===== config.mk =====
export PLATFORM = asap7
export DESIGN_NAME = windowed_reg_file
export DESIGN_NICKNAME = d
export VERILOG_FILES = /design/src/rtl/windowed_rf_pkg.sv /design/src/rtl/window_ctrl.sv /design/src/rtl/windowed_reg_file.sv
export SDC_FILE = /design/constraint.sdc
export NUM_CORES = 1
export LEC_CHECK = 0
export BUFFER_PORTS_ARGS = -buffer_cell BUFx2_ASAP7_75t_R
export CORE_ASPECT_RATIO = 0.7
export CORE_UTILIZATION = 52
export CORNER = WC
export CTS_BUF_LIST = BUFx4_ASAP7_75t_R
export DETAILED_ROUTE_END_ITERATION = 10
export GPL_ROUTABILITY_DRIVEN = 0
export PLACE_DENSITY = 0.83
export SETUP_SLACK_MARGIN = 40.0
export SLEW_MARGIN = 20
export SYNTH_ARGS = -nofsm -noshare
export SYNTH_HDL_FRONTEND = slang
export SYNTH_HIERARCHICAL = 1
export SYNTH_MINIMUM_KEEP_SIZE = 0
export SYNTH_SLANG_ARGS = --single-unit

===== constraint.sdc =====
# times in ps, capacitances in fF
create_clock -name clk -period 2250 [get_ports clk]
set_clock_uncertainty 15 [all_clocks]
set_input_delay 450 -clock clk [delete_from_list [all_inputs] [get_ports clk]]
set_output_delay 450 -clock clk [all_outputs]
set_load 2 [all_outputs]

===== src/rtl/windowed_rf_pkg.sv =====
// Shared types for the register-window file and the control unit that drives it.
package windowed_rf_pkg;

  typedef enum logic [1:0] {
    WIN_HOLD = 2'b00,
    WIN_SET  = 2'b01,
    WIN_CALL = 2'b10,
    WIN_RET  = 2'b11
  } win_op_t;

endpackage


===== src/rtl/window_ctrl.sv =====
// Window pointer and nesting-depth tracking, with one-cycle pulses for
// refused calls and returns.
module window_ctrl
  import windowed_rf_pkg::*;
#(
  parameter int unsigned NUM_WIN = 4,
  parameter int unsigned WW      = $clog2(NUM_WIN)
) (
  input  logic          clk,
  input  logic          rst,
  input  win_op_t       win_op_i,
  input  logic [WW-1:0] win_set_val_i,
  output logic [WW-1:0] cwp_o,
  output logic [WW-1:0] depth_o,
  output logic          overflow_o,
  output logic          underflow_o
);

  localparam logic [WW-1:0] MaxDepth = WW'(NUM_WIN - 1);

  logic [WW-1:0] cwp_q, cwp_d;
  logic [WW-1:0] depth_q, depth_d;
  logic          ovf_q, ovf_d;
  logic          unf_q, unf_d;

  always_ff @(posedge clk or posedge rst) begin
    if (rst) begin
      cwp_q   <= '0;
      depth_q <= '0;
      ovf_q   <= 1'b0;
      unf_q   <= 1'b0;
    end else begin
      cwp_q   <= cwp_d;
      depth_q <= depth_d;
      ovf_q   <= ovf_d;
      unf_q   <= unf_d;
    end
  end

  // The pointer wraps modulo NUM_WIN for free because NUM_WIN is a power of 2.
  always_comb begin
    cwp_d   = cwp_q;
    depth_d = depth_q;
    ovf_d   = 1'b0;
    unf_d   = 1'b0;
    case (win_op_i)
      WIN_SET: begin
        cwp_d   = win_set_val_i;
        depth_d = '0;
      end
      WIN_CALL: begin
        if (depth_q < MaxDepth) begin
          cwp_d   = cwp_q + WW'(1);
          depth_d = depth_q + WW'(1);
        end else begin
          ovf_d = 1'b1;
        end
      end
      WIN_RET: begin
        if (depth_q != '0) begin
          cwp_d   = cwp_q - WW'(1);
          depth_d = depth_q - WW'(1);
        end else begin
          unf_d = 1'b1;
        end
      end
      default: ;
    endcase
  end

  assign cwp_o       = cwp_q;
  assign depth_o     = depth_q;
  assign overflow_o  = ovf_q;
  assign underflow_o = unf_q;

endmodule


===== src/rtl/windowed_reg_file.sv =====
// Register-window file: physical storage, logical-to-physical mapping through
// the current window pointer, two combinational read ports and one write port.
module windowed_reg_file
  import windowed_rf_pkg::*;
#(
  parameter int unsigned DATA_W     = 16,
  parameter int unsigned NUM_WIN    = 4,
  parameter int unsigned WIN_REGS   = 4,
  parameter int unsigned WIN_STRIDE = 2
) (
  input  logic                         clk,
  input  logic                         rst,
  input  logic [$clog2(WIN_REGS)-1:0]  rd_addr_i,
  input  logic [$clog2(WIN_REGS)-1:0]  rd_addr_j,
  output logic [DATA_W-1:0]            rd_data_i,
  output logic [DATA_W-1:0]            rd_data_j,
  input  logic                         wr_en,
  input  logic [$clog2(WIN_REGS)-1:0]  wr_addr,
  input  logic [DATA_W-1:0]            wr_data,
  input  win_op_t                      win_op,
  input  logic [$clog2(NUM_WIN)-1:0]   win_set_val,
  output logic [$clog2(NUM_WIN)-1:0]   cwp,
  output logic [$clog2(NUM_WIN)-1:0]   depth,
  output logic                         win_overflow,
  output logic                         win_underflow
);

  localparam int unsigned PHYS = NUM_WIN * WIN_STRIDE;
  localparam int unsigned AW   = $clog2(WIN_REGS);
  localparam int unsigned WW   = $clog2(NUM_WIN);
  localparam int unsigned PW   = $clog2(PHYS);
  // Wide enough for cwp*WIN_STRIDE + a before the modular reduction.
  localparam int unsigned SW   = $clog2(PHYS + WIN_REGS);

  logic [DATA_W-1:0] mem_q [PHYS];
  logic [SW-1:0]     base;
  logic [PW-1:0]     rd_idx_i, rd_idx_j, wr_idx;

  window_ctrl #(
    .NUM_WIN (NUM_WIN),
    .WW      (WW)
  ) u_window_ctrl (
    .clk           (clk),
    .rst           (rst),
    .win_op_i      (win_op),
    .win_set_val_i (win_set_val),
    .cwp_o         (cwp),
    .depth_o       (depth),
    .overflow_o    (win_overflow),
    .underflow_o   (win_underflow)
  );

  function automatic logic [PW-1:0] phys_idx(input logic [SW-1:0] b, input logic [AW-1:0] a);
    logic [SW-1:0] sum;
    sum = b + SW'(a);
    return PW'(sum % SW'(PHYS));
  endfunction

  assign base     = SW'(cwp) * SW'(WIN_STRIDE);
  assign rd_idx_i = phys_idx(base, rd_addr_i);
  assign rd_idx_j = phys_idx(base, rd_addr_j);
  assign wr_idx   = phys_idx(base, wr_addr);

  // No bypass: a write becomes visible to the read ports only after the edge.
  assign rd_data_i = mem_q[rd_idx_i];
  assign rd_data_j = mem_q[rd_idx_j];

  // Write index uses the pre-op cwp, so a write alongside CALL lands in the caller's window.
  always_ff @(posedge clk or posedge rst) begin
    if (rst) begin
      for (int k = 0; k < int'(PHYS); k++) begin
        mem_q[k] <= '0;
      end
    end else if (wr_en) begin
      mem_q[wr_idx] <= wr_data;
    end
  end

endmodule


# After elaboration in Yosys (flattened, before gate mapping)
# Cells that the tools add are included.
[word_totals]
output_inout_bits = 38
elab_cells = 55
mem_bits_rw = 0
memories = 0
inputBits = 29
register_bits = 134
latchBits = 0
romBits = 0
[op_classes]
n_div = 0
n_eq_ne = 5
shift = 0
n_reduce_logical = 4
bitwise_logic = 3
order_cmp = 5
add_sub_neg = 7
n_mux = 19
n_mul = 0
[op_table]
columns = ["operator", "n"]
rows = [
  ["$bwmux W128", 1],
  ["$bmux W16 S3", 2],
  ["$mux W16", 5],
  ["$demux W16 S3", 1],
  ["$ge A4 B4 Y1 const B", 3],
  ["$not A3 Y4", 3],
  ["$pmux W2 S3", 2],
  ["$add A3 B2 Y3", 3],
  ["$mux W2", 4],
  ["$add A2 B1 Y2 const B", 2],
  ["$eq A2 B2 Y1 const B", 2],
  ["$lt A4 B1 Y1 const B", 1],
  ["$mux W1", 4],
  ["$ne A2 B1 Y1 const B", 2],
  ["$sub A2 B1 Y2 const B", 2],
  ["$reduce_and A3 Y1", 1],
  ["$reduce_bool A3 Y1", 1],
  ["$eq A2 B1 Y1 const B", 1],
  ["$lt A2 B2 Y1 const B", 1],
  ["$reduce_bool A2 Y1", 1],
  ["$logic_and A1 B1 Y1", 1],
]

# Depth between registers and ports, before layout
# Gate-level depths: netlist of run 1.
[depth]
word_depth = 7
ltp_mapped = 8
ltp_nobuf = 5

# By module
# The synthesis of run 1 kept the hierarchy.
[modules_own_cells]
columns = ["module", "seq_area_each_um2", "n_inst", "cells_each", "area_per_inst_um2"]
rows = [
  ["windowed_reg_file", 48.522, 1, 953, 127.750],
  ["window_ctrl", 2.274, 1, 36, 5.234],
]

# Worst setup path after synthesis of run 1
# Ideal clock, no wire load.
[synth_timing]
path_type = "input-to-output"
from = "in rd_addr_i[0]"
to = "out rd_data_i[10]"
t_required_ps = 1785.0
setup_slack_ps = 1085.9
path_buffers = 2
path_stages = 6
arrival_ps = 699.1
path_cell_list = "BUFx2 > BUFx2 > NAND2x1 > OA211x2 > OR3x1 > OA21x2"
[synth_via]
elab_chain_cells = 5
[synth_lines]
columns = ["item", "line_no", "text"]
rows = [
  ["from (decl)", "windowed_reg_file.sv:13", "input logic [$clog2(WIN_REGS)-1:0] rd_addr_i,"],
  ["$add A3 B2 Y3", "windowed_reg_file.sv:55", "sum = b + SW'(a);"],
  ["$not A3 Y4 (implied by the code)", "windowed_reg_file.sv:65", "assign rd_data_i = mem_q[rd_idx_i];"],
  ["$bmux W16 S3", "windowed_reg_file.sv:65", ""],
  ["$mux W16 (implied by the code) (2 in series)", "windowed_reg_file.sv:65", ""],
  ["to (decl)", "windowed_reg_file.sv:15", "output logic [DATA_W-1:0] rd_data_i,"],
]
# No other way between the ends. The select of a mux whose other input is x is not followed.

# Worst setup path in the final report of run 1
[layout_timing]
from = "in rd_addr_i[0]"
to = "out rd_data_i[14]"
# Same word-level chain as after synthesis.

==> results of run 1 <==
state kept, by name, indices dropped and copies added, names as in the netlist:
signal and cells:
mem_q 128, u_window_ctrl/cwp_o 2, u_window_ctrl/depth_o 2, u_window_ctrl/overflow_o 1, u_window_ctrl/underflow_o 1
critical path, cell delays in order:
cell     delay, ps
BUFx5           60
BUFx12f         53
BUFx16f         45
BUFx2          126
NAND2x1         27
OA211x2         65
OA21x2          38
OR3x1           44
BUFx2           34
path summary, 6_finish.rpt:
kind                                                         to                               start  slack [ps]  depth (start not counted)
setup / recovery                                  rd_data_i[14]                        rd_addr_i[0]         810                          9
hold / removal                            mem_q[22]$_DFFE_PP0P_               mem_q[22]$_DFFE_PP0P_          87                          2
setup reg to reg                          mem_q[32]$_DFFE_PP0P_  u_window_ctrl/cwp_o[1]$_DFFE_PP0P_        1566                          5
hold reg to reg                           mem_q[22]$_DFFE_PP0P_               mem_q[22]$_DFFE_PP0P_          87                          2
max in group asynchronous                mem_q[122]$_DFFE_PP0P_                                 rst        1628                          3
min in group asynchronous  u_window_ctrl/depth_o[1]$_DFFE_PP0P_                                 rst         339                          2
metal layers:
layer,vias to the layer above,GRT usage [%]
M7,-,0
M6,0,0
M5,0,1.96
M4,63,4.77
M3,759,23.0
M2,5406,26.2
M1,3495,-
cell families (layout without fill, tap and decap cells):
group | count (synthesis) | in the layout | share of synthesized area, %
AO/OA/AOI/OAI | 368 | 368 | 32.6
AND/OR/NAND/NOR | 279 | 279 | 18.5
buffers and inverters | 195 | 222 | 9.31
flip-flops | 134 | 134 | 38.2
XOR/XNOR | 10 | 10 | 1.23
other | 2 | 134 | 0.0658
adder cells (fa/ha/maj) | 1 | 1 | 0.0987
cells in the final DEF, fill, tap and decap left out, types with 4 or more instances in the layout:
| master | instances |
|---|---|
| AO211x2 | 33 |
| INVx2 | 8 |
| NAND2x1 | 227 |
| INVx1 | 96 |
| BUFx10 | 4 |
| OR3x1 | 39 |
| INVx3 | 4 |
| BUFx6f | 5 |
| OA21x2 | 194 |
| BUFx4 | 17 |
| OA211x2 | 96 |
| AO21x1 | 33 |
| DFFASRHQNx1 | 134 |
| BUFx2 | 75 |
| TIEHIx1 | 134 |
| AND3x1 | 4 |
| XNOR2x2 | 5 |
per-stage QoR:
step	setup slack, ps	utilization (%)	hold WS, ps
2_1_floorplan	1086	-	85.1
3_3_place_gp	843	55.3	87.8
3_5_place_dp	837	55.3	87.6
4_1_cts	837	56.4	87.7
5_1_grt	800	57.6	89.7
6_report	810	57.6	86.9
layout make-up:
cell class / instances / area (sq um)
Tap cell: 98 / 2.86
Tie cell: 134 / 5.86
Fill cell: 1246 / 107
Sequential cell: 134 / 50.8
Multi-Input combinational cell: 658 / 69.7
Clock buffer: 17 / 1.74
Inverter: 98 / 4.34
Clock inverter: 15 / 1.09
Timing Repair Buffer: 92 / 8.82
power breakdown:
group          total [mW]  internal [mW]  switching [mW]  leakage [nW]
clock              0.0343         0.0126          0.0217          44.0
sequential          0.122         0.0964          0.0251           357
combinational       0.185          0.104          0.0807           895
==> results_dict.tcl, run 1 <==
set metrics [dict create \
    status "complete, no violations" \
    root_buffer "BUFx4" \
    clockBufferDepth 2 \
    worst_pin_slew_ps 251 \
    syn-cell-area_sq_um 133 \
    hold_viol 0 \
    clk_pin_slew_ps 36 \
    setup-tns-final_ps 0 \
    die_area_sq_um 325 \
    route.detailed.drc 0 \
    start_util_pct 52.7 \
    detail_route.vias_per_cell 7.80 \
    hp-class "reg -> reg" \
    grt_overflow_total 0 \
    setup-violations-final 0 \
    finalNetCount 1164 \
    synthArstFlopShare_pct 100 \
    endpoint_kind "output port" \
    clock_sinks 134 \
    grt_pass1_vias 8477 \
    cp.required_ps 1785 \
    crit_arrival_ps 975 \
    netlist_top_cells_count "NAND2x1, OA21x2, DFFASRHQNx1, INVx1, OA211x2" \
    ys_ff_latch 134 \
    synthFlopType "DFFASRHQNx1" \
    relSlewSlack_pct 21.7 \
    final_layout_size_suffix_gt1_share_pct 40.6 \
    fp-row-count 49 \
    report.final.slew_viol_count 0 \
    pin_count 67 \
    cts-resized-gates 0 \
    finalCriticalPeriod_ps 1440 \
    drt-m2-wl_um 1020 \
    yosysSeqAreaShare_pct 38.2 \
    syn2layout_area_growth_pct 9.21 \
    ctsHoldBuffers 0 \
    yosys-top-cells-area "DFFASRHQNx1, NAND2x1, OA21x2, OA211x2, AO211x2" \
    period_share_pct 64.0 \
    worstSetupPathType "in -> out" \
    synthCells 989 \
    first_pass_iters 4 \
    drt-initial-drc-count 218 \
    numPlacedInstances 1200 \
    p_total_uw 341 \
    route.m4.wl_um 477 \
    topRoutingLayerUsed "M5" \
    yosysTopAreaCellShare_pct 38.2 \
    insertion_delay_ps 115 \
    cts_tree "built" \
    grt_pass1_wl_um 4620 \
    wl_per_cell_um 2.43 \
    ir_drop_mv 0.593 \
    rsz0062_at_grt "false" \
    dp_hpwl_um 1930 \
    grt.total_usage_pct 11.5 \
    postSynthAreaPerCell_sq_um 0.134 \
    yosysWarningCount 33 \
    h-tree-depth 4 \
    grt_max_degree 97 \
    numCtsBuffers 17 \
    final_cell_area_sq_um 145 \
    vias 9723 \
    pwr_density_cell_nw_per_um2 2350 \
    fmax_mhz 694 \
    cp-start-kind "primary input" \
    wl_m3_um 1490 \
    postCtsSetupRepairBufs 0 \
    yosys.area.top_type "DFFASRHQNx1" \
    diodes 0 \
    port_buffers 66 \
    synth_cell_types 32 \
    maxCapViolations 0 \
    p_leak_nw 1300 \
    path_max_fanout 39 \
    dieHeight_um 15.4 \
    drt-total-wl_um 3030 \
    placed_area_sq_um 139 \
    die_w_um 21.1 \
    layout.cells.non_filler 1246 \
    drtAntennaViolNets 0 \
    yosysMostFrequentCell "NAND2x1" \
    coreArea_sq_um 252 \
]
(Power assumes the default switching activity.)
==> run 2, diff against run 1 <==
--- a/config.mk
+++ b/config.mk
@@ -12,7 +12,7 @@
 export CTS_BUF_LIST = BUFx4_ASAP7_75t_R
 export DETAILED_ROUTE_END_ITERATION = 10
 export GPL_ROUTABILITY_DRIVEN = 0
-export PLACE_DENSITY = 0.83
+export PLACE_DENSITY = 0.86
 export SETUP_SLACK_MARGIN = 40.0
 export SLEW_MARGIN = 20
 export SYNTH_ARGS = -nofsm -noshare
==> constraint.sdc (replaced) <==
# times in ps, capacitances in fF
create_clock -name clk -period 1190 [get_ports clk]
set_clock_uncertainty 15 [all_clocks]
set_input_delay 238 -clock clk [delete_from_list [all_inputs] [get_ports clk]]
set_output_delay 238 -clock clk [all_outputs]
set_load 2 [all_outputs]
==> results_dict.tcl, run 2 (synthesis gave the netlist of run 1 again) <==
set metrics [dict create \
    status "complete, no violations" \
    grt_pass1_wl_um 4630 \
    first_pass_iters 4 \
    numPlacedInstances 1201 \
    r2r-start "u_window_ctrl/cwp_o[0]$_DFFE_PP0P_" \
    ir_drop_mv 1.38 \
    cp-start-kind "flop" \
    cp.required_ps 937 \
    wl_per_cell_um 2.45 \
    port_buffers 66 \
    die_area_sq_um 325 \
    layout_common_cells "NAND2x1, OA21x2, DFFASRHQNx1, TIEHIx1" \
    dieHeight_um 15.4 \
    maxCapViolations 0 \
    hold_ws_ps 88.0 \
    whs_path_depth 2 \
    p_leak_nw 1270 \
    grt_overflow_total 0 \
    clock_sinks 134 \
    root_buffer "BUFx4" \
    drtAntennaViolNets 0 \
    placed_area_sq_um 140 \
    drt-initial-drc-count 310 \
    insertion_delay_ps 111 \
    endpoint_kind "output port" \
    cts_tree "built" \
    grt_max_degree 88 \
    ctsHoldBuffers 0 \
    period_share_pct 81.2 \
    hp-class "reg -> reg" \
    critPathMaxStageDelay_ps 142 \
    report.final.slew_viol_count 0 \
    r2r_cells 6 \
    final_common_cell "NAND2x1" \
    final_cell_area_sq_um 144 \
    finalNetCount 1159 \
    setup-violations-final 0 \
    setup_ws_ps 223 \
    worstSetupPathType "reg -> out" \
    setup-tns-final_ps 0 \
    relSlewSlack_pct 24.0 \
    postCtsSetupRepairBufs 0 \
    dp_worst_setup_slack_ps 279 \
    worstPathCellList "INVx1 > XNOR2x2 > OA211x2 > OR3x1 > OA21x2 > BUFx2" \
    whs_endpoint "mem_q[93]$_DFFE_PP0P_" \
    rsz0062_at_grt "false" \
    regMostFlops "mem_q" \
    layout.cells.non_filler 1237 \
    numCtsBuffers 17 \
    final_layout_size_suffix_gt1_share_pct 40.1 \
    clockBufferDepth 2 \
    detail_route.vias_per_cell 7.90 \
    vias 9775 \
    pwr_density_cell_nw_per_um2 4450 \
    syn2layout_area_growth_pct 8.18 \
    clk_pin_slew_ps 34 \
    drt-total-wl_um 3030 \
    pin_count 67 \
    final_core_util_pct 57.0 \
    slowest_stage "XNOR2x2" \
    r2r_slack_ps 500 \
    hold_viol 0 \
    h-tree-depth 4 \
    worst_pin_slew_ps 243 \
    p_total_uw 641 \
    grt_pass1_vias 8346 \
    path_max_fanout 31 \
    fmax_mhz 1030 \
    cts-resized-gates 0 \
    crit_arrival_ps 714 \
    largest_reg_flops 128 \
    start_util_pct 52.7 \
    grt.total_usage_pct 11.3 \
    route.detailed.drc 0 \
    worstHoldStart "mem_q[93]$_DFFE_PP0P_" \
    diodes 0 \
    coreArea_sq_um 252 \
    die_w_um 21.1 \
    rr_endpoint "mem_q[58]$_DFFE_PP0P_" \
    finalCriticalPeriod_ps 967 \
    dp_hpwl_um 1980 \
    fp-row-count 49 \
]
[run 2: cell types whose count changed in the layout (fill, tap and decap cells not counted), sizes merged]
cell / change
BUF: -3
INV: -6
[run 2: cell type report]
class	count	area, sq um
multi-input cells	658	69.7
clock inverters	9	0.554
tie cells	134	5.86
well taps	98	2.86
clock buffers	19	1.94
flip-flops and latches	134	50.8
repair buffers	87	7.79
fillers	1252	108
inverters	98	4.34
[run 2: worst max-delay path: cells and delay by family, from the launching register on]
family | cells | cell delay [ps]
buffers and inverters | 2 | 160
XOR/XNOR | 1 | 142
AND/OR/NAND/NOR | 1 | 53
flip-flops | 1 | 109
AO/OA/AOI/OAI | 2 | 128
[run 2: worst max path at each step]
stage,startpoint,endpoint,slack [ps],depth (start not counted)
floorplan,rst,mem_q[0]$_DFFE_PP0P_,329,1
global placement,rd_addr_i[0],rd_data_i[7],282,7
detailed placement,rd_addr_i[0],rd_data_i[7],279,7
CTS,u_window_ctrl/cwp_o[0]$_DFFE_PP0P_,rd_data_i[14],229,6
global route,u_window_ctrl/cwp_o[0]$_DFFE_PP0P_,rd_data_i[14],201,6
finish,u_window_ctrl/cwp_o[0]$_DFFE_PP0P_,rd_data_i[1],223,6
[run 2: routing by layer]
metal  up-vias  wire length (um)  GRT usage (%)
M3         815              1370           21.4
M2        5409              1110           28.2
M7           -                 0              0
M4          70               480           3.92
M6           0                 0              0
M1        3481                 -              -
M5           0                59           1.99
[run 2: report_power, final]
group          internal, mW  switching (mW)
Combinational         0.195           0.153
Clock                0.0240          0.0365
Sequential            0.182          0.0482
